### config.mk
export PLATFORM = ihp-sg13g2
export DESIGN_NAME = entrada_de_digitos
export DESIGN_NICKNAME = d
export VERILOG_FILES = /design/src/rtl/entrada_pkg.sv /design/src/rtl/detector_de_borda.sv /design/src/rtl/entrada_de_digitos.sv
export SDC_FILE = /design/constraint.sdc
export NUM_CORES = 1
export LEC_CHECK = 0
export BUFFER_PORTS_ARGS = -buffer_cell sg13g2_buf_2
export CELL_PAD_IN_SITES_DETAIL_PLACEMENT = 2
export CELL_PAD_IN_SITES_GLOBAL_PLACEMENT = 2
export CORE_ASPECT_RATIO = 1.2
export CORE_UTILIZATION = 34
export CTS_CLUSTER_DIAMETER = 60
export DETAILED_ROUTE_END_ITERATION = 12
export GPL_TIMING_DRIVEN = 0
export PLACE_DENSITY_LB_ADDON = 0.1
export SYNTH_ARGS = -nofsm -noshare
export SYNTH_HDL_FRONTEND = slang
export SYNTH_HIERARCHICAL = 1
export SYNTH_SLANG_ARGS = --single-unit
### constraint.sdc
create_clock -name clk -period 1.2 [get_ports clk]
set_input_delay 0.12 -clock clk [delete_from_list [all_inputs] [get_ports clk]]
set_output_delay 0.12 -clock clk [all_outputs]
set_load 0.05 [all_outputs]
### src/rtl/entrada_pkg.sv
// Shared types and constants for the digit-entry block.
//   estado_t   : entry FSM states (empty / typing / full)
//   TECLA_*    : key codes of the edit keys
//   eh_digito  : true for key codes 0x0..0x9
package entrada_pkg;

  typedef enum logic [1:0] {
    VAZIO     = 2'd0,
    DIGITANDO = 2'd1,
    CHEIO     = 2'd2
  } estado_t;

  localparam logic [3:0] TECLA_CONFIRMA = 4'hA;
  localparam logic [3:0] TECLA_APAGA    = 4'hB;
  localparam logic [3:0] TECLA_LIMPA    = 4'hC;

  function automatic logic eh_digito(input logic [3:0] value);
    return value <= 4'd9;
  endfunction

endpackage

### src/rtl/detector_de_borda.sv
// Registered rising-edge detector.
//   clk, rst : clock, asynchronous active-high reset
//   sinal    : level input
//   borda    : high while sinal is 1 and was 0 on the previous clock
// RESET_VALUE sets the remembered level after reset; 1 makes a level that is
// already high through reset wait for a release before it counts as an edge.
module detector_de_borda #(
  parameter bit RESET_VALUE = 1'b0
) (
  input  logic clk,
  input  logic rst,
  input  logic sinal,
  output logic borda
);

  logic sinal_q;

  always_ff @(posedge clk or posedge rst) begin
    if (rst) sinal_q <= RESET_VALUE;
    else     sinal_q <= sinal;
  end

  assign borda = sinal & ~sinal_q;

endmodule

### src/rtl/entrada_de_digitos.sv
// Keypad digit entry: turns decoded key presses into single events, builds a
// BCD entry buffer, handles confirm/backspace/clear and an inactivity timeout.
//   clk, rst       : clock, asynchronous active-high reset
//   tecla_value    : key code, sampled only on the press edge
//   tecla_valid    : level, high while a key is held
//   digitos        : live buffer, newest digit in [3:0]
//   num_digitos    : digits currently held
//   entrada_valor  : last confirmed entry, held until the next confirm
//   entrada_qtd    : digit count of entrada_valor
//   entrada_pronta : one-cycle pulse, new confirmed entry
//   cheio          : buffer full
//   erro           : one-cycle pulse, rejected event
//   timeout        : one-cycle pulse, partial entry discarded by inactivity
module entrada_de_digitos
  import entrada_pkg::*;
#(
  parameter int unsigned MAX_DIGITS     = 4,
  parameter int unsigned TIMEOUT_CYCLES = 1000
) (
  input  logic                              clk,
  input  logic                              rst,
  input  logic [3:0]                        tecla_value,
  input  logic                              tecla_valid,
  output logic [4*MAX_DIGITS-1:0]           digitos,
  output logic [$clog2(MAX_DIGITS+1)-1:0]   num_digitos,
  output logic [4*MAX_DIGITS-1:0]           entrada_valor,
  output logic [$clog2(MAX_DIGITS+1)-1:0]   entrada_qtd,
  output logic                              entrada_pronta,
  output logic                              cheio,
  output logic                              erro,
  output logic                              timeout
);

  localparam int unsigned BW = 4 * MAX_DIGITS;
  localparam int unsigned CW = $clog2(MAX_DIGITS + 1);
  localparam int unsigned TW = (TIMEOUT_CYCLES > 1) ? $clog2(TIMEOUT_CYCLES) : 1;

  localparam logic [CW-1:0] CNT_MAX  = CW'(MAX_DIGITS);
  localparam logic [TW-1:0] TMR_LAST = TW'((TIMEOUT_CYCLES == 0) ? 0 : TIMEOUT_CYCLES - 1);

  estado_t       state_q, state_d;
  logic [BW-1:0] dig_q, dig_d;
  logic [CW-1:0] cnt_q, cnt_d;
  logic [BW-1:0] valor_q, valor_d;
  logic [CW-1:0] qtd_q, qtd_d;
  logic          pronta_q, pronta_d;
  logic          erro_q, erro_d;
  logic          timeout_q, timeout_d;
  logic [TW-1:0] timer_q, timer_d;

  logic          evento;
  logic          expira;
  logic [BW-1:0] dig_push;
  logic [CW-1:0] cnt_inc;

  // Reset value 1: a key held through reset is not an event until released.
  detector_de_borda #(
    .RESET_VALUE (1'b1)
  ) u_borda (
    .clk   (clk),
    .rst   (rst),
    .sinal (tecla_valid),
    .borda (evento)
  );

  // State register
  always_ff @(posedge clk or posedge rst) begin
    if (rst) begin
      state_q   <= VAZIO;
      dig_q     <= '0;
      cnt_q     <= '0;
      valor_q   <= '0;
      qtd_q     <= '0;
      pronta_q  <= 1'b0;
      erro_q    <= 1'b0;
      timeout_q <= 1'b0;
      timer_q   <= '0;
    end else begin
      state_q   <= state_d;
      dig_q     <= dig_d;
      cnt_q     <= cnt_d;
      valor_q   <= valor_d;
      qtd_q     <= qtd_d;
      pronta_q  <= pronta_d;
      erro_q    <= erro_d;
      timeout_q <= timeout_d;
      timer_q   <= timer_d;
    end
  end

  // Next state
  always_comb begin
    state_d   = state_q;
    dig_d     = dig_q;
    cnt_d     = cnt_q;
    valor_d   = valor_q;
    qtd_d     = qtd_q;
    pronta_d  = 1'b0;
    erro_d    = 1'b0;
    timeout_d = 1'b0;
    timer_d   = timer_q;

    dig_push      = dig_q << 4;
    dig_push[3:0] = tecla_value;
    cnt_inc       = cnt_q + CW'(1);

    if (evento || state_q == VAZIO) begin
      timer_d = '0;
    end else if (timer_q != '1) begin
      timer_d = timer_q + TW'(1);
    end

    expira = (TIMEOUT_CYCLES != 0) && (state_q != VAZIO) && (timer_q == TMR_LAST);

    unique case (state_q)
      VAZIO, DIGITANDO, CHEIO: begin
        if (evento) begin
          if (eh_digito(tecla_value)) begin
            if (state_q == CHEIO) begin
              erro_d = 1'b1;
            end else begin
              dig_d   = dig_push;
              cnt_d   = cnt_inc;
              state_d = (cnt_inc == CNT_MAX) ? CHEIO : DIGITANDO;
            end
          end else begin
            case (tecla_value)
              TECLA_CONFIRMA: begin
                if (state_q == VAZIO) begin
                  erro_d = 1'b1;
                end else begin
                  valor_d  = dig_q;
                  qtd_d    = cnt_q;
                  pronta_d = 1'b1;
                  dig_d    = '0;
                  cnt_d    = '0;
                  state_d  = VAZIO;
                end
              end
              TECLA_APAGA: begin
                if (state_q != VAZIO) begin
                  dig_d   = dig_q >> 4;
                  cnt_d   = cnt_q - CW'(1);
                  state_d = (cnt_q == CW'(1)) ? VAZIO : DIGITANDO;
                end
              end
              TECLA_LIMPA: begin
                dig_d   = '0;
                cnt_d   = '0;
                state_d = VAZIO;
              end
              default: ;  // 0xD..0xF only restart the timer
            endcase
          end
        end else if (expira) begin
          dig_d     = '0;
          cnt_d     = '0;
          state_d   = VAZIO;
          timeout_d = 1'b1;
        end
      end
      default: begin
        // Unused encoding: recover to a clean empty buffer.
        dig_d   = '0;
        cnt_d   = '0;
        state_d = VAZIO;
        timer_d = '0;
      end
    endcase
  end

  // Outputs
  always_comb begin
    digitos        = dig_q;
    num_digitos    = cnt_q;
    entrada_valor  = valor_q;
    entrada_qtd    = qtd_q;
    entrada_pronta = pronta_q;
    erro           = erro_q;
    timeout        = timeout_q;
    cheio          = (state_q == CHEIO);
  end

endmodule

==> flow_summary.json, run 1 <==
{
  "ys_seq_elements": 54,
  "cts_tree": "built",
  "dpl.hpwl_um": 7450,
  "skew_ns": 0.00894,
  "relSlewSlack_pct": 89.2,
  "r2r_cells": 8,
  "drv_fanout": 0,
  "gr-total-overflow": 0,
  "crit_arrival_ns": 1.46,
  "clk_latency_ns": 0.24,
  "cts_sinks": 54,
  "yosysSeqAreaShare_pct": 58.8,
  "netlist_area_mm2": 0.00450,
  "grt_pass1_vias": 2386,
  "start_util_pct": 35.6,
  "cts_buffer_depth": 2,
  "vias": 2127,
  "die_width_um": 140,
  "die-area_mm2": 0.0225,
  "wl_metal2_um": 6240,
  "cp-end-kind": "flip-flop",
  "max-cap-violations": 0,
  "numCtsBuffers": 9,
  "layoutNonFillerInstCount": 352,
  "worstMarginPinSlew_ns": 0.270,
  "diodes": 0,
  "pre_cts_slack_ns": -0.583,
  "fin_crit_sh_pct": 113,
  "synth-xor-area-share_pct": 0.645,
  "grt_pass1_wl_um": 17200,
  "n_tap_cell": 0,
  "htreeDepth": 3,
  "cp.required_ns": 1.31,
  "drive_gt1_share_pct": 29.8,
  "ys_types": 30,
  "grt_max_degree": 9,
  "maxUsedRoutingLayer": "Metal4",
  "coreArea_mm2": 0.0127,
  "synth_simple_gate_area_share_pct": 15.0,
  "synthesis.nets": 244,
  "vdd_ir_drop_max_uv": 6850,
  "fin_util_pct": 46.0,
  "synth_compound_area_share_pct": 11.4,
  "grt_usage_pct": 6.94,
  "syn_area_per_cell_um2": 19.0,
  "violations": "negative setup slack",
  "remaining_drc_errors": 0,
  "place_area_mm2": 0.00506,
  "final_area_mm2": 0.00582,
  "syn_inst": 237,
  "gp_congestion": 0.480,
  "die_h_um": 161,
  "nFillCells": 816,
  "wl_per_cell_um": 31.1,
  "hold_viol": 0,
  "synth_comb_area_leader": "simple AND/OR/NAND/NOR gates",
  "slew_viol_final": 0,
  "p_leak_nw": 451,
  "rows": 32,
  "rsz0062_at_grt": "true",
  "p_per_area_mw_per_mm2": 741,
  "root_buffer": "buf_4",
  "holdWs_ns": 0.0823,
  "metal4_length_um": 72,
  "area_delta_synth_final_pct": 29.4,
  "startpoint_type": "flip-flop",
  "first_pass_iters": 4,
  "r2r_slack_ns": -0.15,
  "drtIter0Drc": 106,
  "crit_type": "reg2reg",
  "finalCriticalPeriod_ns": 1.35,
  "r2r_start": "timer_q[1]$_DFFE_PP0P_",
  "ys_warn_count": 4,
  "clock.fmax_mhz": 740,
  "r2r-end": "num_digitos[1]$_DFFE_PP0P_",
  "io_pins": 49,
  "crit_fanout": 3,
  "cts.clk_slew.worst_paths_ns": 0.05,
  "synth_mux_area_share_pct": 9.32,
  "totalPowerFinal_mw": 4.32,
  "place_inst": 302,
  "tns_ns": -1.79,
  "antenna_left": 0,
  "via_per_inst": 6.04,
  "fin_nets": 359,
  "setup_viol": 21,
  "grt_antenna_before_repair": 0,
  "drt-total-wl_um": 10900,
  "min_path_type": "in2async",
  "metal3_length_um": 4630,
  "setup_slack_ns": -0.151,
  "status": "finished, violations left",
  "numPortBuffers": 46
}
## how the worst max path moves through the flow
stage,from,to,slack (ns),cells after the start
floorplan,timer_q[6]$_DFFE_PP0P_,num_digitos[1]$_DFFE_PP0P_,0.02,6
global placement,tecla_valid,digitos[13]$_DFFE_PP0P_,-0.36,7
detailed placement,timer_q[6]$_DFFE_PP0P_,digitos[1]$_DFFE_PP0P_,-0.58,9
CTS,timer_q[5]$_DFFE_PP0P_,num_digitos[1]$_DFFE_PP0P_,-0.12,7
global route,timer_q[5]$_DFFE_PP0P_,num_digitos[1]$_DFFE_PP0P_,-0.24,11
finish,timer_q[1]$_DFFE_PP0P_,num_digitos[1]$_DFFE_PP0P_,-0.15,8
## power breakdown
part	total (mW)	internal, mW	switching (mW)
Clock	0.673	0.282	0.391
Combinational	0.811	0.276	0.535
Sequential	2.83	2.69	0.142
## synth_stat cells
| library cell | n | area [µm²] |
|---|---|---|
| or2_1 | 1 | 9.07 |
| xnor2_1 | 1 | 14.5 |
| nor3_1 | 6 | 54.4 |
| dfrbpq_1 | 54 | 2650 |
| nor2b_1 | 3 | 27.2 |
| inv_1 | 20 | 109 |
| o21ai_1 | 16 | 145 |
| buf_4 | 1 | 14.5 |
| and4_1 | 1 | 14.5 |
| nand3_1 | 9 | 81.6 |
| mux4_1 | 1 | 38.1 |
| nor4_1 | 2 | 21.8 |
| nor3_2 | 1 | 16.3 |
| buf_1 | 6 | 43.5 |
| xor2_1 | 1 | 14.5 |
| buf_2 | 3 | 27.2 |
| nor2_2 | 1 | 10.9 |
| and3_1 | 2 | 25.4 |
| and2_1 | 8 | 72.6 |
| a21o_1 | 1 | 12.7 |
| or3_1 | 2 | 25.4 |
| a221oi_1 | 4 | 58.1 |
| nand2_1 | 8 | 58.1 |
| nand4_1 | 6 | 65.3 |
| buf_8 | 1 | 23.6 |
| a22oi_1 | 10 | 108 |
| mux2_1 | 21 | 381 |
| nand2b_1 | 1 | 9.07 |
| a21oi_1 | 21 | 191 |
| nor2_1 | 25 | 181 |
## timing repair
action	CTS	global route
hold buffers	1	0
pin swaps	14	11
hold endpoints to repair	1	0
gates resized for setup	52	6
setup buffers	43	9
setup endpoints to repair	38	51
## layer usage
metal   global-route usage, %  up-vias
Metal1                      -     1109
Metal2                   18.6     1010
Metal3                   10.1        8
Metal4                      0        0
Metal5                      0        -
## logic make-up (layout without fill, tap and decap cells)
group,count (synthesis),count (layout)
AO/OA/AOI/OAI,52,52
XOR/XNOR,2,2
buffers and inverters,31,146
flip-flops,54,54
multiplexers,22,22
AND/OR/NAND/NOR,76,76
## state kept, by name, summed over array words and instances (netlist names), 2 cells and up
name / cells
num_digitos: 3
timer_q: 10
entrada_qtd: 3
state_q: 2
entrada_valor: 16
digitos: 16
## cell type report
type	instances	area, µm²	share of cell area [%]
Sequential cell	54	2660	45.6
Multi-Input combinational cell	152	1710	29.4
Timing Repair Buffer	104	1040	17.9
Buffer	11	160	2.74
Clock buffer	9	131	2.24
Inverter	20	111	1.90
Clock inverter	2	10.9	0.187
## worst max-delay path, stage by stage, from the launching register on
cell,delay [ns]
dfrbpq_2,0.19
nand4_1,0.16
nor3_2,0.11
buf_1,0.10
a221oi_1,0.11
buf_2,0.13
or3_1,0.14
mux4_1,0.18
o21ai_1,0.10
## cells in the final DEF, fill, tap and decap left out, drive strengths merged
cell and n:
or2 1, mux4 1, nor2 26, a21oi 21, nor4 2, and4 1
buf 123, and2 8, nor3 7, a21o 1, nand2b 1, dfrbpq 54
xnor2 1, xor2 1, or3 2, a221oi 4, o21ai 16, nand3 9
mux2 21, inv 22, and3 2, nand4 6, nand2 8, a22oi 10
dlygate4sd3 1, nor2b 3
(Power assumes the default switching activity.)
==> run 2: changes to the inputs <==
--- a/config.mk
+++ b/config.mk
@@ -13,7 +13,7 @@
 export CTS_CLUSTER_DIAMETER = 60
 export DETAILED_ROUTE_END_ITERATION = 12
 export GPL_TIMING_DRIVEN = 0
-export PLACE_DENSITY_LB_ADDON = 0.1
+export PLACE_DENSITY_LB_ADDON = 0.15
 export SYNTH_ARGS = -nofsm -noshare
 export SYNTH_HDL_FRONTEND = slang
 export SYNTH_HIERARCHICAL = 1
==> flow_summary.json, run 2 (synthesized netlist as in run 1, its figures left out) <==
{
  "die-area_mm2": 0.0225,
  "setup_slack_ns": -0.0853,
  "drv_fanout": 0,
  "numCtsBuffers": 9,
  "grt_pass1_wl_um": 17100,
  "numPortBuffers": 46,
  "metal3_length_um": 4590,
  "grt_pass1_vias": 2413,
  "n_tap_cell": 0,
  "wl_per_cell_um": 31.1,
  "fin_nets": 357,
  "place_inst": 302,
  "p_leak_nw": 458,
  "start_util_pct": 35.6,
  "htreeDepth": 3,
  "violations": "negative setup slack",
  "cts.clk_slew.worst_paths_ns": 0.05,
  "p_clk_share_pct": 15.9,
  "p_per_area_mw_per_mm2": 750,
  "skew_ns": 0.00586,
  "die_width_um": 140,
  "rows": 32,
  "hold_viol": 0,
  "startpoint_type": "flip-flop",
  "netSwitchingFraction_pct": 25.2,
  "slew_viol_final": 0,
  "pre_cts_slack_ns": -0.624,
  "remaining_drc_errors": 0,
  "io_pins": 49,
  "clock.fmax_mhz": 778,
  "cts_tree": "built",
  "crit_arrival_ns": 1.40,
  "antenna_left": 0,
  "power.internal_mw": 3.25,
  "clk_latency_ns": 0.25,
  "grt_antenna_before_repair": 0,
  "grt_usage_pct": 6.90,
  "grt_max_degree": 9,
  "cp-end-kind": "flip-flop",
  "wl_metal2_um": 6180,
  "worstMarginPinSlew_ns": 0.244,
  "holdWs_ns": 0.0763,
  "vdd_ir_drop_max_uv": 6590,
  "power_frac_comb_pct": 18.7,
  "vias": 2129,
  "finalCriticalPeriod_ns": 1.29,
  "status": "finished, violations left",
  "seq_power_share_pct": 65.4,
  "cts_buffer_depth": 2,
  "relSlewSlack_pct": 90.3,
  "final_cell_mix": "buf_2 (58), dfrbpq_1 (45), buf_1 (44)",
  "metal4_length_um": 128,
  "crit_fanout": 8,
  "p_sw_mw": 1.09,
  "rsz0062_at_grt": "true",
  "via_per_inst": 6.08,
  "drtIter0Drc": 98,
  "final_area_mm2": 0.00578,
  "totalPowerFinal_mw": 4.34,
  "root_buffer": "buf_4",
  "coreArea_mm2": 0.0127,
  "layoutNonFillerInstCount": 350,
  "tns_ns": -0.964,
  "dpl.hpwl_um": 7500,
  "first_pass_iters": 4,
  "final_common_cell": "buf_2",
  "gr-total-overflow": 0,
  "drt-total-wl_um": 10900,
  "cts_sinks": 54,
  "crit_type": "reg2reg",
  "diodes": 0,
  "fin_util_pct": 45.7,
  "gp_congestion": 0.485,
  "place_area_mm2": 0.00506,
  "die_h_um": 161,
  "area_delta_synth_final_pct": 28.5,
  "fin_crit_sh_pct": 107,
  "min_path_type": "in2async",
  "setup_viol": 20,
  "cp.required_ns": 1.32,
  "drive_gt1_share_pct": 30.9,
  "max-cap-violations": 0
}
-- run 2: changes by cell type in the layout (fill, tap and decap cells not counted) --
cell      previous run  this run
buf_1               43        44
buf_8                7         4
dfrbpq_1            47        45
dfrbpq_2             7         9
nand2b_1             1         0
nand2b_2             0         1
nor2_1              23        21
nor2_2               3         5
nor3_1               5         4
nor3_2               2         3
-- run 2: worst paths after layout --
check                                             startpoint                            end  slack (ns)  cells past startpoint
worst min-delay path                                     rst      u_borda/sinal_q$_DFF_PP1_        0.08                      2
min in group clk                              tecla_value[3]         digitos[3]$_DFFE_PP0P_        0.08                      3
worst max-delay path                  timer_q[9]$_DFFE_PP0P_         digitos[4]$_DFFE_PP0P_       -0.09                     10
max in group asynchronous                                rst  entrada_valor[10]$_DFFE_PP0P_        0.33                      5
worst max register to register        timer_q[9]$_DFFE_PP0P_         digitos[4]$_DFFE_PP0P_       -0.09                     10
worst min register to register  entrada_valor[0]$_DFFE_PP0P_   entrada_valor[0]$_DFFE_PP0P_        0.32                      1
-- run 2: worst max-delay path: stages, from the launching register on --
cell	delay, ns
dfrbpq_2	0.20
nand4_1	0.14
buf_1	0.12
nor3_2	0.07
a221oi_1	0.11
nor2_2	0.13
buf_2	0.13
buf_8	0.09
buf_1	0.08
nor2_2	0.04
a21oi_2	0.06
-- run 2: layer usage --
layer,share of wire [%],vias to the layer above,global-route usage [%]
Metal1,-,1100,-
Metal2,57,1002,18.2
Metal3,42,27,10.3
Metal4,1.2,0,0
Metal5,0,-,0
-- run 2: timing repair --
item	in CTS	in global routing
hold buffers	1	0
setup buffers	40	8
hold endpoints to repair	1	0
pin swaps	14	12
setup endpoints to repair	39	50
gates resized for setup	40	19
-- run 2: area by class of cell --
class                      count  area, µm²
clock buffer                   9        131
timing repair buffer         102        976
buffer                        11        160
fill                         810       6870
multi-input combinational    152       1730
clock inverter                 2       10.9
sequential                    54       2660
inverter                      20        111
-- run 2: power by group through the flow --
stage	Combinational (mW)	Clock (mW)	Sequential, mW
finish	0.810	0.691	2.84
global route	0.862	0.769	2.86
CTS	0.790	0.704	2.84
detailed placement	0.738	0	2.88
global placement	0.708	0	2.87
floorplan	0.197	0	3.14
